## src/rtl/shift_right_lanes_if.sv

```systemverilog
// Request/result bundle for shift_right_lanes: one request channel (in_*) and
// one result channel (out_*), each a valid/ready pair.
interface shift_right_lanes_if #(
    parameter int LANE_W  = 12,
    parameter int LANES   = 8,
    parameter int SHIFT_W = 3
);
    localparam int W = LANE_W * LANES;

    logic               in_valid;
    logic               in_ready;
    logic [W-1:0]       in;
    logic [SHIFT_W-1:0] shift;
    logic [LANE_W-1:0]  fill;

    logic               out_valid;
    logic               out_ready;
    logic [W-1:0]       out;
    logic               out_err;

    modport master (
        output in_valid, in, shift, fill, out_ready,
        input  in_ready, out_valid, out, out_err
    );

    modport slave (
        input  in_valid, in, shift, fill, out_ready,
        output in_ready, out_valid, out, out_err
    );
endinterface

```

## src/rtl/shift_right_lanes.sv

```systemverilog
// Lane-granular right shifter: shifts a word right by N lanes, one lane per
// clock, inserting a fill lane at the top each step.
module shift_right_lanes #(
    parameter int LANE_W  = 12,
    parameter int LANES   = 8,
    parameter int SHIFT_W = 3
) (
    input  logic                clk,
    input  logic                rst_n,
    shift_right_lanes_if.slave  bus,
    output logic [1:0]          state_dbg
);
    localparam int W = LANE_W * LANES;
    // Largest legal distance; the two largest codes are reserved as errors.
    localparam int MAX_SHIFT = LANES - 3;

    typedef enum logic [1:0] {
        IDLE  = 2'd0,
        SHIFT = 2'd1,
        DONE  = 2'd2
    } state_t;

    state_t             state;
    logic [W-1:0]       data;
    logic [LANE_W-1:0]  fill_reg;
    logic [SHIFT_W-1:0] count;
    logic               in_ready_q;
    logic               out_valid_q;
    logic               out_err_q;

    // Handshake: a transfer happens on a rising edge where valid && ready are
    // both high. The request side is ready only in IDLE; the result stays valid
    // and unchanged in DONE until out_ready is seen high at an edge.
    always_ff @(posedge clk or negedge rst_n) begin
        if (!rst_n) begin
            state       <= IDLE;
            data        <= '0;
            fill_reg    <= '0;
            count       <= '0;
            in_ready_q  <= 1'b1;
            out_valid_q <= 1'b0;
            out_err_q   <= 1'b0;
        end else begin
            case (state)
                IDLE: begin
                    if (bus.in_valid) begin
                        data       <= bus.in;
                        fill_reg   <= bus.fill;
                        count      <= bus.shift;
                        in_ready_q <= 1'b0;
                        if (bus.shift == '0) begin
                            state       <= DONE;
                            out_valid_q <= 1'b1;
                            out_err_q   <= 1'b0;
                        end else if (bus.shift > SHIFT_W'(MAX_SHIFT)) begin
                            state       <= DONE;
                            out_valid_q <= 1'b1;
                            out_err_q   <= 1'b1;
                        end else begin
                            state     <= SHIFT;
                            out_err_q <= 1'b0;
                        end
                    end
                end
                SHIFT: begin
                    data  <= {fill_reg, data[W-1:LANE_W]};
                    count <= count - SHIFT_W'(1);
                    if (count == SHIFT_W'(1)) begin
                        state       <= DONE;
                        out_valid_q <= 1'b1;
                    end
                end
                DONE: begin
                    if (bus.out_ready) begin
                        state       <= IDLE;
                        out_valid_q <= 1'b0;
                        out_err_q   <= 1'b0;
                        in_ready_q  <= 1'b1;
                    end
                end
                default: begin
                    state       <= IDLE;
                    in_ready_q  <= 1'b1;
                    out_valid_q <= 1'b0;
                    out_err_q   <= 1'b0;
                end
            endcase
        end
    end

    assign bus.in_ready  = in_ready_q;
    assign bus.out_valid = out_valid_q;
    assign bus.out_err   = out_err_q;
    assign bus.out       = data;
    assign state_dbg     = state;
endmodule

```

## src/flat_wrapper.sv

```systemverilog
// flat-port wrapper written by rule: the top's interface ports become plain ports
module shift_right_lanes_flat 
#(
    parameter int LANE_W  = 12,
    parameter int LANES   = 8,
    parameter int SHIFT_W = 3
)
  (clk, rst_n, state_dbg, bus_in_valid, bus_in, bus_shift, bus_fill, bus_out_ready, bus_in_ready, bus_out_valid, bus_out, bus_out_err);
  shift_right_lanes_if #(.LANE_W(LANE_W), .LANES(LANES), .SHIFT_W(SHIFT_W)) bus_i ();
  input  logic clk;
  input  logic rst_n;
  output logic [1:0] state_dbg;
  input wire logic [$bits(bus_i.in_valid)-1:0] bus_in_valid;
  input wire logic [$bits(bus_i.in)-1:0] bus_in;
  input wire logic [$bits(bus_i.shift)-1:0] bus_shift;
  input wire logic [$bits(bus_i.fill)-1:0] bus_fill;
  input wire logic [$bits(bus_i.out_ready)-1:0] bus_out_ready;
  output wire logic [$bits(bus_i.in_ready)-1:0] bus_in_ready;
  output wire logic [$bits(bus_i.out_valid)-1:0] bus_out_valid;
  output wire logic [$bits(bus_i.out)-1:0] bus_out;
  output wire logic [$bits(bus_i.out_err)-1:0] bus_out_err;
  assign bus_i.in_valid = bus_in_valid;
  assign bus_i.in = bus_in;
  assign bus_i.shift = bus_shift;
  assign bus_i.fill = bus_fill;
  assign bus_i.out_ready = bus_out_ready;
  assign bus_in_ready = bus_i.in_ready;
  assign bus_out_valid = bus_i.out_valid;
  assign bus_out = bus_i.out;
  assign bus_out_err = bus_i.out_err;
  shift_right_lanes #(.LANE_W(LANE_W), .LANES(LANES), .SHIFT_W(SHIFT_W)) u_core (.clk(clk), .rst_n(rst_n), .bus(bus_i), .state_dbg(state_dbg));
endmodule
```

## config.mk

```make
export PLATFORM = ihp-sg13g2
export DESIGN_NAME = shift_right_lanes_flat
export DESIGN_NICKNAME = d
export VERILOG_FILES = /design/src/rtl/shift_right_lanes_if.sv /design/src/rtl/shift_right_lanes.sv /design/src/flat_wrapper.sv
export SDC_FILE = /design/constraint.sdc
export NUM_CORES = 1
export LEC_CHECK = 0
export BUFFER_PORTS_ARGS = -buffer_cell sg13g2_buf_2
export CORE_MARGIN = 20
export CORE_UTILIZATION = 52
export CTS_BUF_LIST = sg13g2_buf_4 sg13g2_buf_8 sg13g2_buf_16
export CTS_CLUSTER_SIZE = 6
export DETAILED_ROUTE_END_ITERATION = 16
export PLACE_DENSITY = 0.82
export SKIP_CTS_REPAIR_TIMING = 1
export SLEW_MARGIN = 10
export SYNTH_ARGS = -nofsm -noshare
export SYNTH_HDL_FRONTEND = slang
export SYNTH_SLANG_ARGS = --single-unit
```

## constraint.sdc

```tcl
create_clock -name clk -period 1.3 [get_ports clk]
set_input_delay 0.065 -clock clk [delete_from_list [all_inputs] [get_ports clk]]
set_output_delay 0.065 -clock clk [all_outputs]
set_load 0.01 [all_outputs]
```

# After elaboration in Yosys (flattened, before gate mapping)
# Index checks and enable logic that the tools add are counted.
# op_classes
order_cmp	1
add_sub_neg	1
eq_ne	7
reduce_logical	8
bitwise_logic	1
n_mux	23
# op_table
op	count
96-bit case mux with 2 select lines	1
96-bit two-way mux	1
1-bit two-way mux	10
2-bit two-way mux	5
1-bit case mux with 3 select lines	3
2-bit case mux with 3 select lines	1
3-bit case mux with 2 select lines	1
3-bit AND reduction	2
2-bit inequality test (second input constant)	2
2-bit AND reduction	2
4-bit AND reduction	1
3-bit by 1-bit equality test with 1-bit output (second input constant)	1
3-bit > comparator (second input constant)	1
3-bit zero test	1
3-bit two-way mux	1
3-bit by 1-bit inequality test with 1-bit output (second input constant)	1
3-bit by 1-bit subtractor with 3-bit output (second input constant)	1
2-bit by 1-bit equality test with 1-bit output (second input constant)	1
2-bit equality test (second input constant)	1
2-bit zero test	1
2-bit by 1-bit inequality test with 1-bit output (second input constant)	1
2-bit nonzero test	1
1-bit inverter	1
# word_totals
wordCells	48
output_inout_bits	101
register_bits	116
inputBits	115

# Longest topological paths before layout
# Gate-level depths: netlist of run 1.
# logic_depth
word_depth	5
ltp_mapped	9
ltp_nobuf	4

# Least setup slack after synthesis of run 1
# Ideal clock, no wire load.
# synth_path
kind	register to register
from	reg u_core.state[1], in the netlist u_core.state_dbg[1]
to	reg u_core.data[49], in the netlist u_core.bus.out[49]
slack_ns	0.280
path_buffers	5
stages_incl_launch_ff	9
period_less_slack_ns	1.020
t_arrival_ns	0.898
t_required_ns	1.178
setup_time_ns	0.122
path_cell_list	dfrbpq_1 -> buf_8 -> nand2b_2 -> buf_8 -> nand2_2 -> buf_16 -> buf_16 -> buf_16 -> mux2_1
# synth_between
elab_chain_cells	3
elab_cells_between_ends	6
cone_classes	2 x eq/ne; 1 x mux; 3 x reduce/logical
# synth_rtl
element	line_no	rtl
start, declared	shift_right_lanes.sv:23	state_t state;
start signal, assigned	shift_right_lanes.sv:36	state <= IDLE;
start signal, assigned	shift_right_lanes.sv:52	state <= DONE;
start signal, assigned	shift_right_lanes.sv:56	state <= DONE;
2-bit by 1-bit equality test with 1-bit output / 2-bit zero test (equally long branches)	shift_right_lanes.sv:44	case (state)
2-bit nonzero test (no source line) / 2-bit inequality test (equally long branches)	-	
2-bit AND reduction (no source line)	-	
end signal, assigned	shift_right_lanes.sv:47	data <= bus.in;
end signal, assigned	shift_right_lanes.sv:66	data <= {fill_reg, data[W-1:LANE_W]};
end, declared	shift_right_lanes.sv:24	logic [W-1:0] data;
# Several ways; a longest one is shown, not always the timed one.
# A chain may end at the register's enable or synchronous reset.

# Final worst setup path of run 1
# layout_path
from	reg u_core.state[0], in the netlist u_core.state_dbg[0]
to	reg u_core.count[1]
# layout_between
elab_chain_cells	3
elab_cells_between_ends	6
cone_classes	2 x eq/ne; 1 x mux; 3 x reduce/logical
# layout_rtl
element	line_no	rtl
2-bit by 1-bit equality test with 1-bit output / 2-bit zero test (equally long branches)	shift_right_lanes.sv:44	
2-bit nonzero test (no source line) / 2-bit inequality test (equally long branches)	-	
2-bit AND reduction (no source line)	-	
end signal, assigned	shift_right_lanes.sv:49	count <= bus.shift;
end signal, assigned	shift_right_lanes.sv:67	count <= count - SHIFT_W'(1);
end, declared	shift_right_lanes.sv:26	logic [SHIFT_W-1:0] count;
# Several ways; a longest one is shown, not always the timed one.

==> results of run 1 <==
-- final timing paths --
check / depth (start not counted) / slack (ns) / startpoint / end
max: 6 / -0.12 / u_core.state_dbg[0] / u_core.count[1]
min: 3 / -0.005 / bus_in[35] / u_core.bus.out[35]
max reg2reg: 6 / -0.12 / u_core.state_dbg[0] / u_core.count[1]
min reg2reg: 2 / 0.31 / u_core.bus.out_valid / u_core.bus.out_valid
max in group asynchronous: 4 / 0.48 / rst_n / u_core.bus.out[75]
min in group asynchronous: 2 / 0.33 / rst_n / u_core.fill_reg[8]
-- metrics by stage --
step	hold WS, ns	utilization	total power, uW
after floorplan	0.162	-	12700
after global placement	0.254	0.614	14000
after detailed placement	0.254	0.614	14200
after CTS	-0.129	0.692	19400
after global routing	-0.00180	0.774	20400
final	-0.00548	0.774	19700
-- final cells by class --
cell class	count	area [sq um]
inverter	3	16.3
fill	661	4520
timing repair buffer	375	4120
clock inverter	12	65.3
multi-input combinational	245	4100
clock buffer	49	1500
sequential	116	5680
-- worst max-delay path, delay by kind of cell, from the launching register on --
family          cells  cell delay (ns)
buf+inv             3             0.73
simple gates        1             0.14
flops               1             0.20
compound gates      2             0.22
-- power by group --
| part | internal [uW] | switching [uW] |
|---|---|---|
| combinational | 3720 | 2510 |
| sequential | 7360 | 952 |
| clock | 3670 | 1490 |
-- kinds of logic (layout without fill, tap and decap cells) --
family | count (synthesis) | in the layout | share of synthesized area
flops | 116 | 116 | 0.532
buf+inv | 30 | 439 | 0.0838
compound gates | 18 | 18 | 0.0168
mux | 204 | 204 | 0.347
simple gates | 23 | 23 | 0.0201
-- layout by cell type, fill, tap and decap left out, types with 2 or more instances in the layout --
| cell | count |
|---|---|
| sg13g2_a21o_1 | 3 |
| sg13g2_a21oi_1 | 3 |
| sg13g2_a22oi_1 | 3 |
| sg13g2_and2_1 | 2 |
| sg13g2_buf_1 | 44 |
| sg13g2_buf_16 | 16 |
| sg13g2_buf_2 | 224 |
| sg13g2_buf_4 | 3 |
| sg13g2_buf_8 | 37 |
| sg13g2_dfrbpq_1 | 116 |
| sg13g2_dlygate4sd3_1 | 100 |
| sg13g2_inv_1 | 15 |
| sg13g2_mux2_1 | 204 |
| sg13g2_nand2_1 | 5 |
| sg13g2_nand2b_2 | 2 |
| sg13g2_nand3_1 | 4 |
| sg13g2_nor2_1 | 2 |
| sg13g2_nor2b_1 | 2 |
| sg13g2_o21ai_1 | 9 |
| sg13g2_or2_1 | 2 |
-- per-layer routing --
metal   up-vias  part of all wire  GRT usage
Metal3      116              0.43      0.162
Metal5        -           0.00042          0
Metal2     2345              0.55      0.230
Metal1     2332                 -          -
Metal4        2             0.019    0.00108
==> out/metrics.cfg, run 1 <==
[logic_synthesis]
synth_top_flop_cell=sg13g2_dfrbpq_1
synth_area_per_cell_sq_um=27.3
ys_types=22
synth_commonest_cells=sg13g2_mux2_1 (204), sg13g2_dfrbpq_1 (116), sg13g2_buf_16 (13)
synth_cells=391
flop_and_latch_count_out_of_synthesis=116
synth-warning-count=1
post_synthesis_instance_area_sq_mm=0.0107
most_frequently_used_cell_type_in_the_post_synthesis_netlist=sg13g2_mux2_1
syn-num-nets=506
seq_total_area_yosys=0.532
synth_top_area_cell=sg13g2_dfrbpq_1
synth_top_cell_area_share=0.532
synth.area.top_cells=sg13g2_dfrbpq_1 (53%), sg13g2_mux2_1 (35%), sg13g2_buf_16 (5.5%)

[sta]
max_freq_mhz=705
whs_ns=-0.00548
timing.final.hold_violations=4
worst_skew_ns=0.00758
layout_setup_ws_ns=-0.118
setup_total_negative_slack_ns=-0.118
max_slew.worst_pin.slew_ns=0.270
setup_viol_count_final=1
timing.final.crit_period_ns=1.42
finalMaxSlewViolations=0
finalCritPeriodShare=1.09
max_fanout_violation_count=1
worst_slew_margin_rel=0.892

[place]
dpl_cell_area_sq_mm=0.0123
dp_hpwl_um=19000
dp.cells=639
routabilityCongestion=0.619
placement.setup.worst_slack_ns=0.0862
port_buffers=215

[critical_path]
worst_path_max_delay_cell=sg13g2_dlygate4sd3_1
critical_path.cell_chain=buf_1 > buf_1 > nor2b_1 > a22oi_1 > dlygate4sd3_1 > o21ai_1
critPathArrivalTime_ns=1.65
critPathMaxStageDelay_ns=0.43
timing.setup.critical_path_class=reg2reg
crit_path_max_fanout=6
end_kind=register
critical_path.startpoint_type=register
crit_path_frequent_cell=sg13g2_buf_1
cp.required_ns=1.53

[clock_network]
clock_tree_from_tritoncts=built
cts.clk_slew.worst_paths_ns=0.02
clk-insertion-delay-late_ns=0.37
clock_tree.htree_level_count=5
number_of_sinks_driven_by_the_clock_tree=116
cts_inserted_buffers=49
clock_path_buffers=3
cts-root-buf=sg13g2_buf_8

[layout]
finalNonFillerCells=800
area.growth.synth_to_final_pct=45.1
antenna_cells=0
largest_register_ff_count=96
proportion_of_layout_cells_with_a_drive_suffix_above_1=0.355
postLayoutCellArea_sq_mm=0.0155
fin_nets=905

[die]
floorplan.die_area_sq_mm=0.0336
placeableCoreArea_sq_mm=0.0200
row_count=37
chipHeight_um=183
initial_core_util=0.533
tapCellCount=0
floorplan.die.width_um=183
boundaryPins=216

[global_route]
grt_usage=0.0963
grt_max_degree=17
via_count_of_the_first_global_routing_pass=4629
grt_pass1_wl_um=35800
globalRouteOverflowTotal=0
antenna_violations_before_repair=0

[routing]
metal2_wl_um=15700
post_drt_via_cell_ratio=5.99
post_drt_wl_per_cell_um=35.7
via_count=4795
metal3_wirelength_um=12400
detail_route.first_pass.iterations=4
drt_iter0_drc=293
drc_errors=0
metal4WireLength_um=532
detail_route.wirelength_um=28600
ant_nets=0

[status]
run_status=complete, but fails checks
violations=negative hold slack, max-fanout violations, negative setup slack

[power]
cellPowerDensity_mw_per_mm2=1270
worst_ir_drop_vdd_v=0.0159
p_leak_uw=0.473

[run]
number_of_max_capacitance_violations_reported=0

[hold_path]
min-delay-path-class=in2reg

No activity file was read; power rests on OpenSTA's default activity.
==> run 2: changes to the inputs <==
- CORE_ASPECT_RATIO: default -> 1.75
==> out/metrics.cfg, run 2 (synthesized netlist as in run 1, its figures left out) <==
[status]
run_status=complete, but fails checks
violations=negative hold slack, max-fanout violations

[sta]
max_fanout_violation_count=1
finalCritPeriodShare=0.994
worst_skew_ns=0.00566
timing.final.hold_violations=2
whs_ns=-0.0109
setup_viol_count_final=0
max_freq_mhz=774
worst_slew_margin_rel=0.900
timing.final.crit_period_ns=1.29
max_slew.worst_pin.slew_ns=0.250
setup_total_negative_slack_ns=0
finalMaxSlewViolations=0

[global_route]
grtUsagemetal2=0.237
grtUsagemetal3=0.164
grt_pass1_wl_um=36200
via_count_of_the_first_global_routing_pass=4672
grt_max_degree=17
globalRouteOverflowTotal=0
antenna_violations_before_repair=0
grt_use_metal4=0
grt_usage=0.0984
grt-busiest-layer=Metal2

[critical_path]
end_kind=register
cp.required_ns=1.54
critical_path.startpoint_type=register
critPathArrivalTime_ns=1.53
r2r_startpoint=u_core.state_dbg[1]
worst_r2r_path_depth=6
timing.reg2reg.setup_slack_ns=0.008
timing.setup.critical_path_class=reg2reg
rr_endpoint=u_core.bus.out[57]
crit_path_max_fanout=8

[place]
routabilityCongestion=0.631
dp.cells=640
dp_hpwl_um=19100
port_buffers=215

[routing]
via_count=4994
post_drt_via_cell_ratio=6.20
post_drt_wl_per_cell_um=38.2
detail_route.first_pass.iterations=4
drt_iter0_drc=271
drc_errors=0
ant_nets=0
detail_route.wirelength_um=30800

[clock_network]
cts-root-buf=sg13g2_buf_8
clk-insertion-delay-late_ns=0.36
cts_inserted_buffers=49
cts.clk_slew.worst_paths_ns=0.03
clock_path_buffers=3
clock_tree.htree_level_count=5
number_of_sinks_driven_by_the_clock_tree=116
clock_tree_from_tritoncts=built

[layout]
largest_register_ff_count=96
finalNonFillerCells=806
area.growth.synth_to_final_pct=47.0
fin_nets=911
most-common-layout-cells=sg13g2_buf_2 (230), sg13g2_mux2_1 (204), sg13g2_dfrbpq_1 (116)
proportion_of_layout_cells_with_a_drive_suffix_above_1=0.368
antenna_cells=0
fin_util=0.784
mostFrequentLayoutCell=sg13g2_buf_2

[hold_path]
min-delay-path-class=in2reg
timing.hold.worst_endpoint=u_core.bus.out[58]
min_path_cells=3
min-delay-start=bus_in[58]

[die]
placeableCoreArea_sq_mm=0.0200
floorplan.die.width_um=148
row_count=49
chipHeight_um=230
boundaryPins=216
floorplan.die_area_sq_mm=0.0340
tapCellCount=0
initial_core_util=0.534

[power]
cellPowerDensity_mw_per_mm2=1280
worst_ir_drop_vdd_v=0.0158
p_leak_uw=0.470

[run]
number_of_max_capacitance_violations_reported=0

run 2: cell type report:
class,instances,area (sq um)
clock buffer,49,1500
clock inverter,12,65.3
fill,617,4310
inverter,3,16.3
multi-input combinational,245,4100
sequential,116,5680
timing repair buffer,381,4330
run 2: worst max-delay path: stages (launching register included):
cell and delay (ns):
sg13g2_dfrbpq_1 0.28, sg13g2_nand2b_2 0.18, sg13g2_nand2_2 0.18, sg13g2_buf_8 0.14, sg13g2_buf_8 0.07, sg13g2_buf_2 0.13
sg13g2_mux2_1 0.17
run 2: per-stage QoR:
step	area (sq um)	hold slack, ns	setup WS (ns)	total power [uW]
2_1_floorplan	10700	0.162	0.280	12700
3_3_place_gp	12400	0.255	0.182	14200
3_5_place_dp	12400	0.258	0.00950	14400
4_1_cts	14000	-0.122	0.00915	19600
5_1_grt	15700	-0.00465	-0.0474	20900
6_report	15700	-0.0109	0.00844	20100
run 2: where the power goes:
group / switching, uW / internal, uW
combinational: 2630 / 3890
clock: 1510 / 3670
sequential: 1040 / 7370
run 2: metal layers:
| metal | wire [um] | part of all wire |
|---|---|---|
| Metal5 | 0 | 0 |
| Metal4 | 1410 | 0.046 |
| Metal3 | 13700 | 0.44 |
| Metal2 | 15700 | 0.51 |
run 2: worst max-delay path by stage:
stage                              from                  to  slack (ns)  depth (start not counted)
floorplan           u_core.state_dbg[1]  u_core.bus.out[49]        0.28                          8
global placement    u_core.state_dbg[1]  u_core.bus.out[10]        0.18                          5
detailed placement  u_core.state_dbg[1]  u_core.bus.out[92]       0.009                          6
finish              u_core.state_dbg[1]  u_core.bus.out[57]       0.008                          6
global route        u_core.state_dbg[1]  u_core.bus.out[56]       -0.05                          6
CTS                 u_core.state_dbg[1]  u_core.bus.out[57]       0.009                          6
==> run 3: changes to the inputs <==
- CELL_PAD_IN_SITES_DETAIL_PLACEMENT: default -> 1
- CELL_PAD_IN_SITES_GLOBAL_PLACEMENT: default -> 1
- CORE_UTILIZATION: 52 -> 43
- PLACE_DENSITY: 0.82 -> default
- PLACE_DENSITY_LB_ADDON: default -> 0.1
==> out/metrics.cfg, run 3 (synthesized netlist as in run 1, its figures left out) <==
[clock_network]
cts.clk_slew.worst_paths_ns=0.02
clock_tree_from_tritoncts=built
cts-root-buf=sg13g2_buf_8
clock_path_buffers=3
number_of_sinks_driven_by_the_clock_tree=116
clk-insertion-delay-late_ns=0.37
clock_tree.htree_level_count=5
cts_inserted_buffers=49

[run]
number_of_max_capacitance_violations_reported=0

[power]
p_sw_uw=4910
worst_ir_drop_vdd_v=0.0163
power_uw=19800
power.clock.fraction=0.260
p_int_uw=14900
power.share.sequential=0.421
netSwitchingFraction=0.248
cellPowerDensity_mw_per_mm2=1260
p_leak_uw=0.624
comb_power_share=0.319

[routing]
post_drt_wl_per_cell_um=35.5
metal2_wl_um=15200
ant_nets=0
via_count=4661
post_drt_via_cell_ratio=5.77
detail_route.wirelength_um=28700
drt_iter0_drc=225
metal3_wirelength_um=13300
drc_errors=0
metal4WireLength_um=204
detail_route.first_pass.iterations=4

[sta]
worst_slew_margin_rel=0.901
max_slew.worst_pin.slew_ns=0.248
unrepaired_setup_endpoints_after_global_routing=no
layout_setup_ws_ns=0.119
max_fanout_violation_count=1
timing.final.hold_violations=0
setup_viol_count_final=0
timing.final.crit_period_ns=1.18
finalMaxSlewViolations=0
max_freq_mhz=847
finalCritPeriodShare=0.909
worst_skew_ns=0.00711
setup_total_negative_slack_ns=0

[die]
initial_core_util=0.441
placeableCoreArea_sq_mm=0.0242
chipHeight_um=248
row_count=54
boundaryPins=216
tapCellCount=0
floorplan.die_area_sq_mm=0.0395
floorplan.die.width_um=159

[status]
run_status=complete, but fails checks
violations=max-fanout violations

[critical_path]
critical_path.cell_chain=nand2b_2 > buf_8 > buf_8 > buf_2 > mux2_1 > mux2_1
timing.setup.critical_path_class=reg2reg
crit_family=multiplexers
worst_path_max_delay_cell=sg13g2_dfrbpq_1
crit_path_max_fanout=8
critical_path.startpoint_type=register
timing.critical_path.buf_inv=3
end_kind=register
cp.required_ns=1.55
critPathArrivalTime_ns=1.43
critPathMaxStageDelay_ns=0.26

[layout]
fin_nets=913
antenna_cells=0
largest_register_ff_count=96
area.growth.synth_to_final_pct=47.1
most-common-layout-cells=sg13g2_buf_2 (233), sg13g2_mux2_1 (204), sg13g2_dfrbpq_1 (116)
postLayoutCellArea_sq_mm=0.0157
mostFrequentLayoutCell=sg13g2_buf_2
fill_cells=1351
proportion_of_layout_cells_with_a_drive_suffix_above_1=0.369
finalNonFillerCells=808

[place]
dpl_cell_area_sq_mm=0.0124
dp.cells=640
dp_hpwl_um=19700
port_buffers=215
placement.setup.worst_slack_ns=0.133
routabilityCongestion=0.631

[global_route]
globalRouteOverflowTotal=0
grt_usage=0.0846
grt_max_degree=17
via_count_of_the_first_global_routing_pass=4765
grt_pass1_wl_um=36700
antenna_violations_before_repair=0

[hold_path]
min-delay-path-class=in2reg

## run 3: final timing paths
kind / cells past startpoint / endpoint / startpoint / slack [ns]
min in group asynchronous: 2 / u_core.bus.out[90] / rst_n / 0.11
setup / recovery: 6 / u_core.bus.out[33] / u_core.state_dbg[1] / 0.12
hold / removal: 3 / u_core.bus.out[30] / bus_in[30] / 0.007
hold reg to reg: 2 / u_core.count[2] / u_core.count[2] / 0.30
max in group asynchronous: 4 / u_core.bus.out[53] / rst_n / 0.75
setup reg to reg: 6 / u_core.bus.out[33] / u_core.state_dbg[1] / 0.12
## run 3: tightest hold or removal path, cell delays in order
cell and delay, ns:
sg13g2_buf_2 0.06, sg13g2_mux2_1 0.10, sg13g2_mux2_1 0.09
## run 3: power by group through the flow
stage	logic, uW	registers, uW	clock network [uW]
detailed placement	6050	8320	0
finish	6310	8320	5150
floorplan	4440	8300	0
CTS	6080	8310	5150
global route	6750	8510	5390
global placement	5920	8280	0
## run 3: metal layers
| metal | global-route usage | vias up | share of wire |
|---|---|---|---|
| Metal3 | 0.151 | 41 | 0.46 |
| Metal4 | 0 | 0 | 0.0071 |
| Metal2 | 0.191 | 2277 | 0.53 |
| Metal5 | 0 | - | 0 |
| Metal1 | - | 2343 | - |
## run 3: area by class of cell
type	instances	area, sq um	area share
timing repair buffer	383	4330	0.276
clock buffer	49	1500	0.0958
clock inverter	12	65.3	0.00416
sequential	116	5680	0.362
multi-input combinational	245	4100	0.261
inverter	3	16.3	0.00104
## run 3: per-stage QoR
step                      hold slack (ns)  utilization
final                             0.00745        0.649
after global routing             0.000884        0.649
after CTS                          -0.134        0.576
after detailed placement            0.257        0.512
after global placement              0.255        0.511
after floorplan                     0.162            -
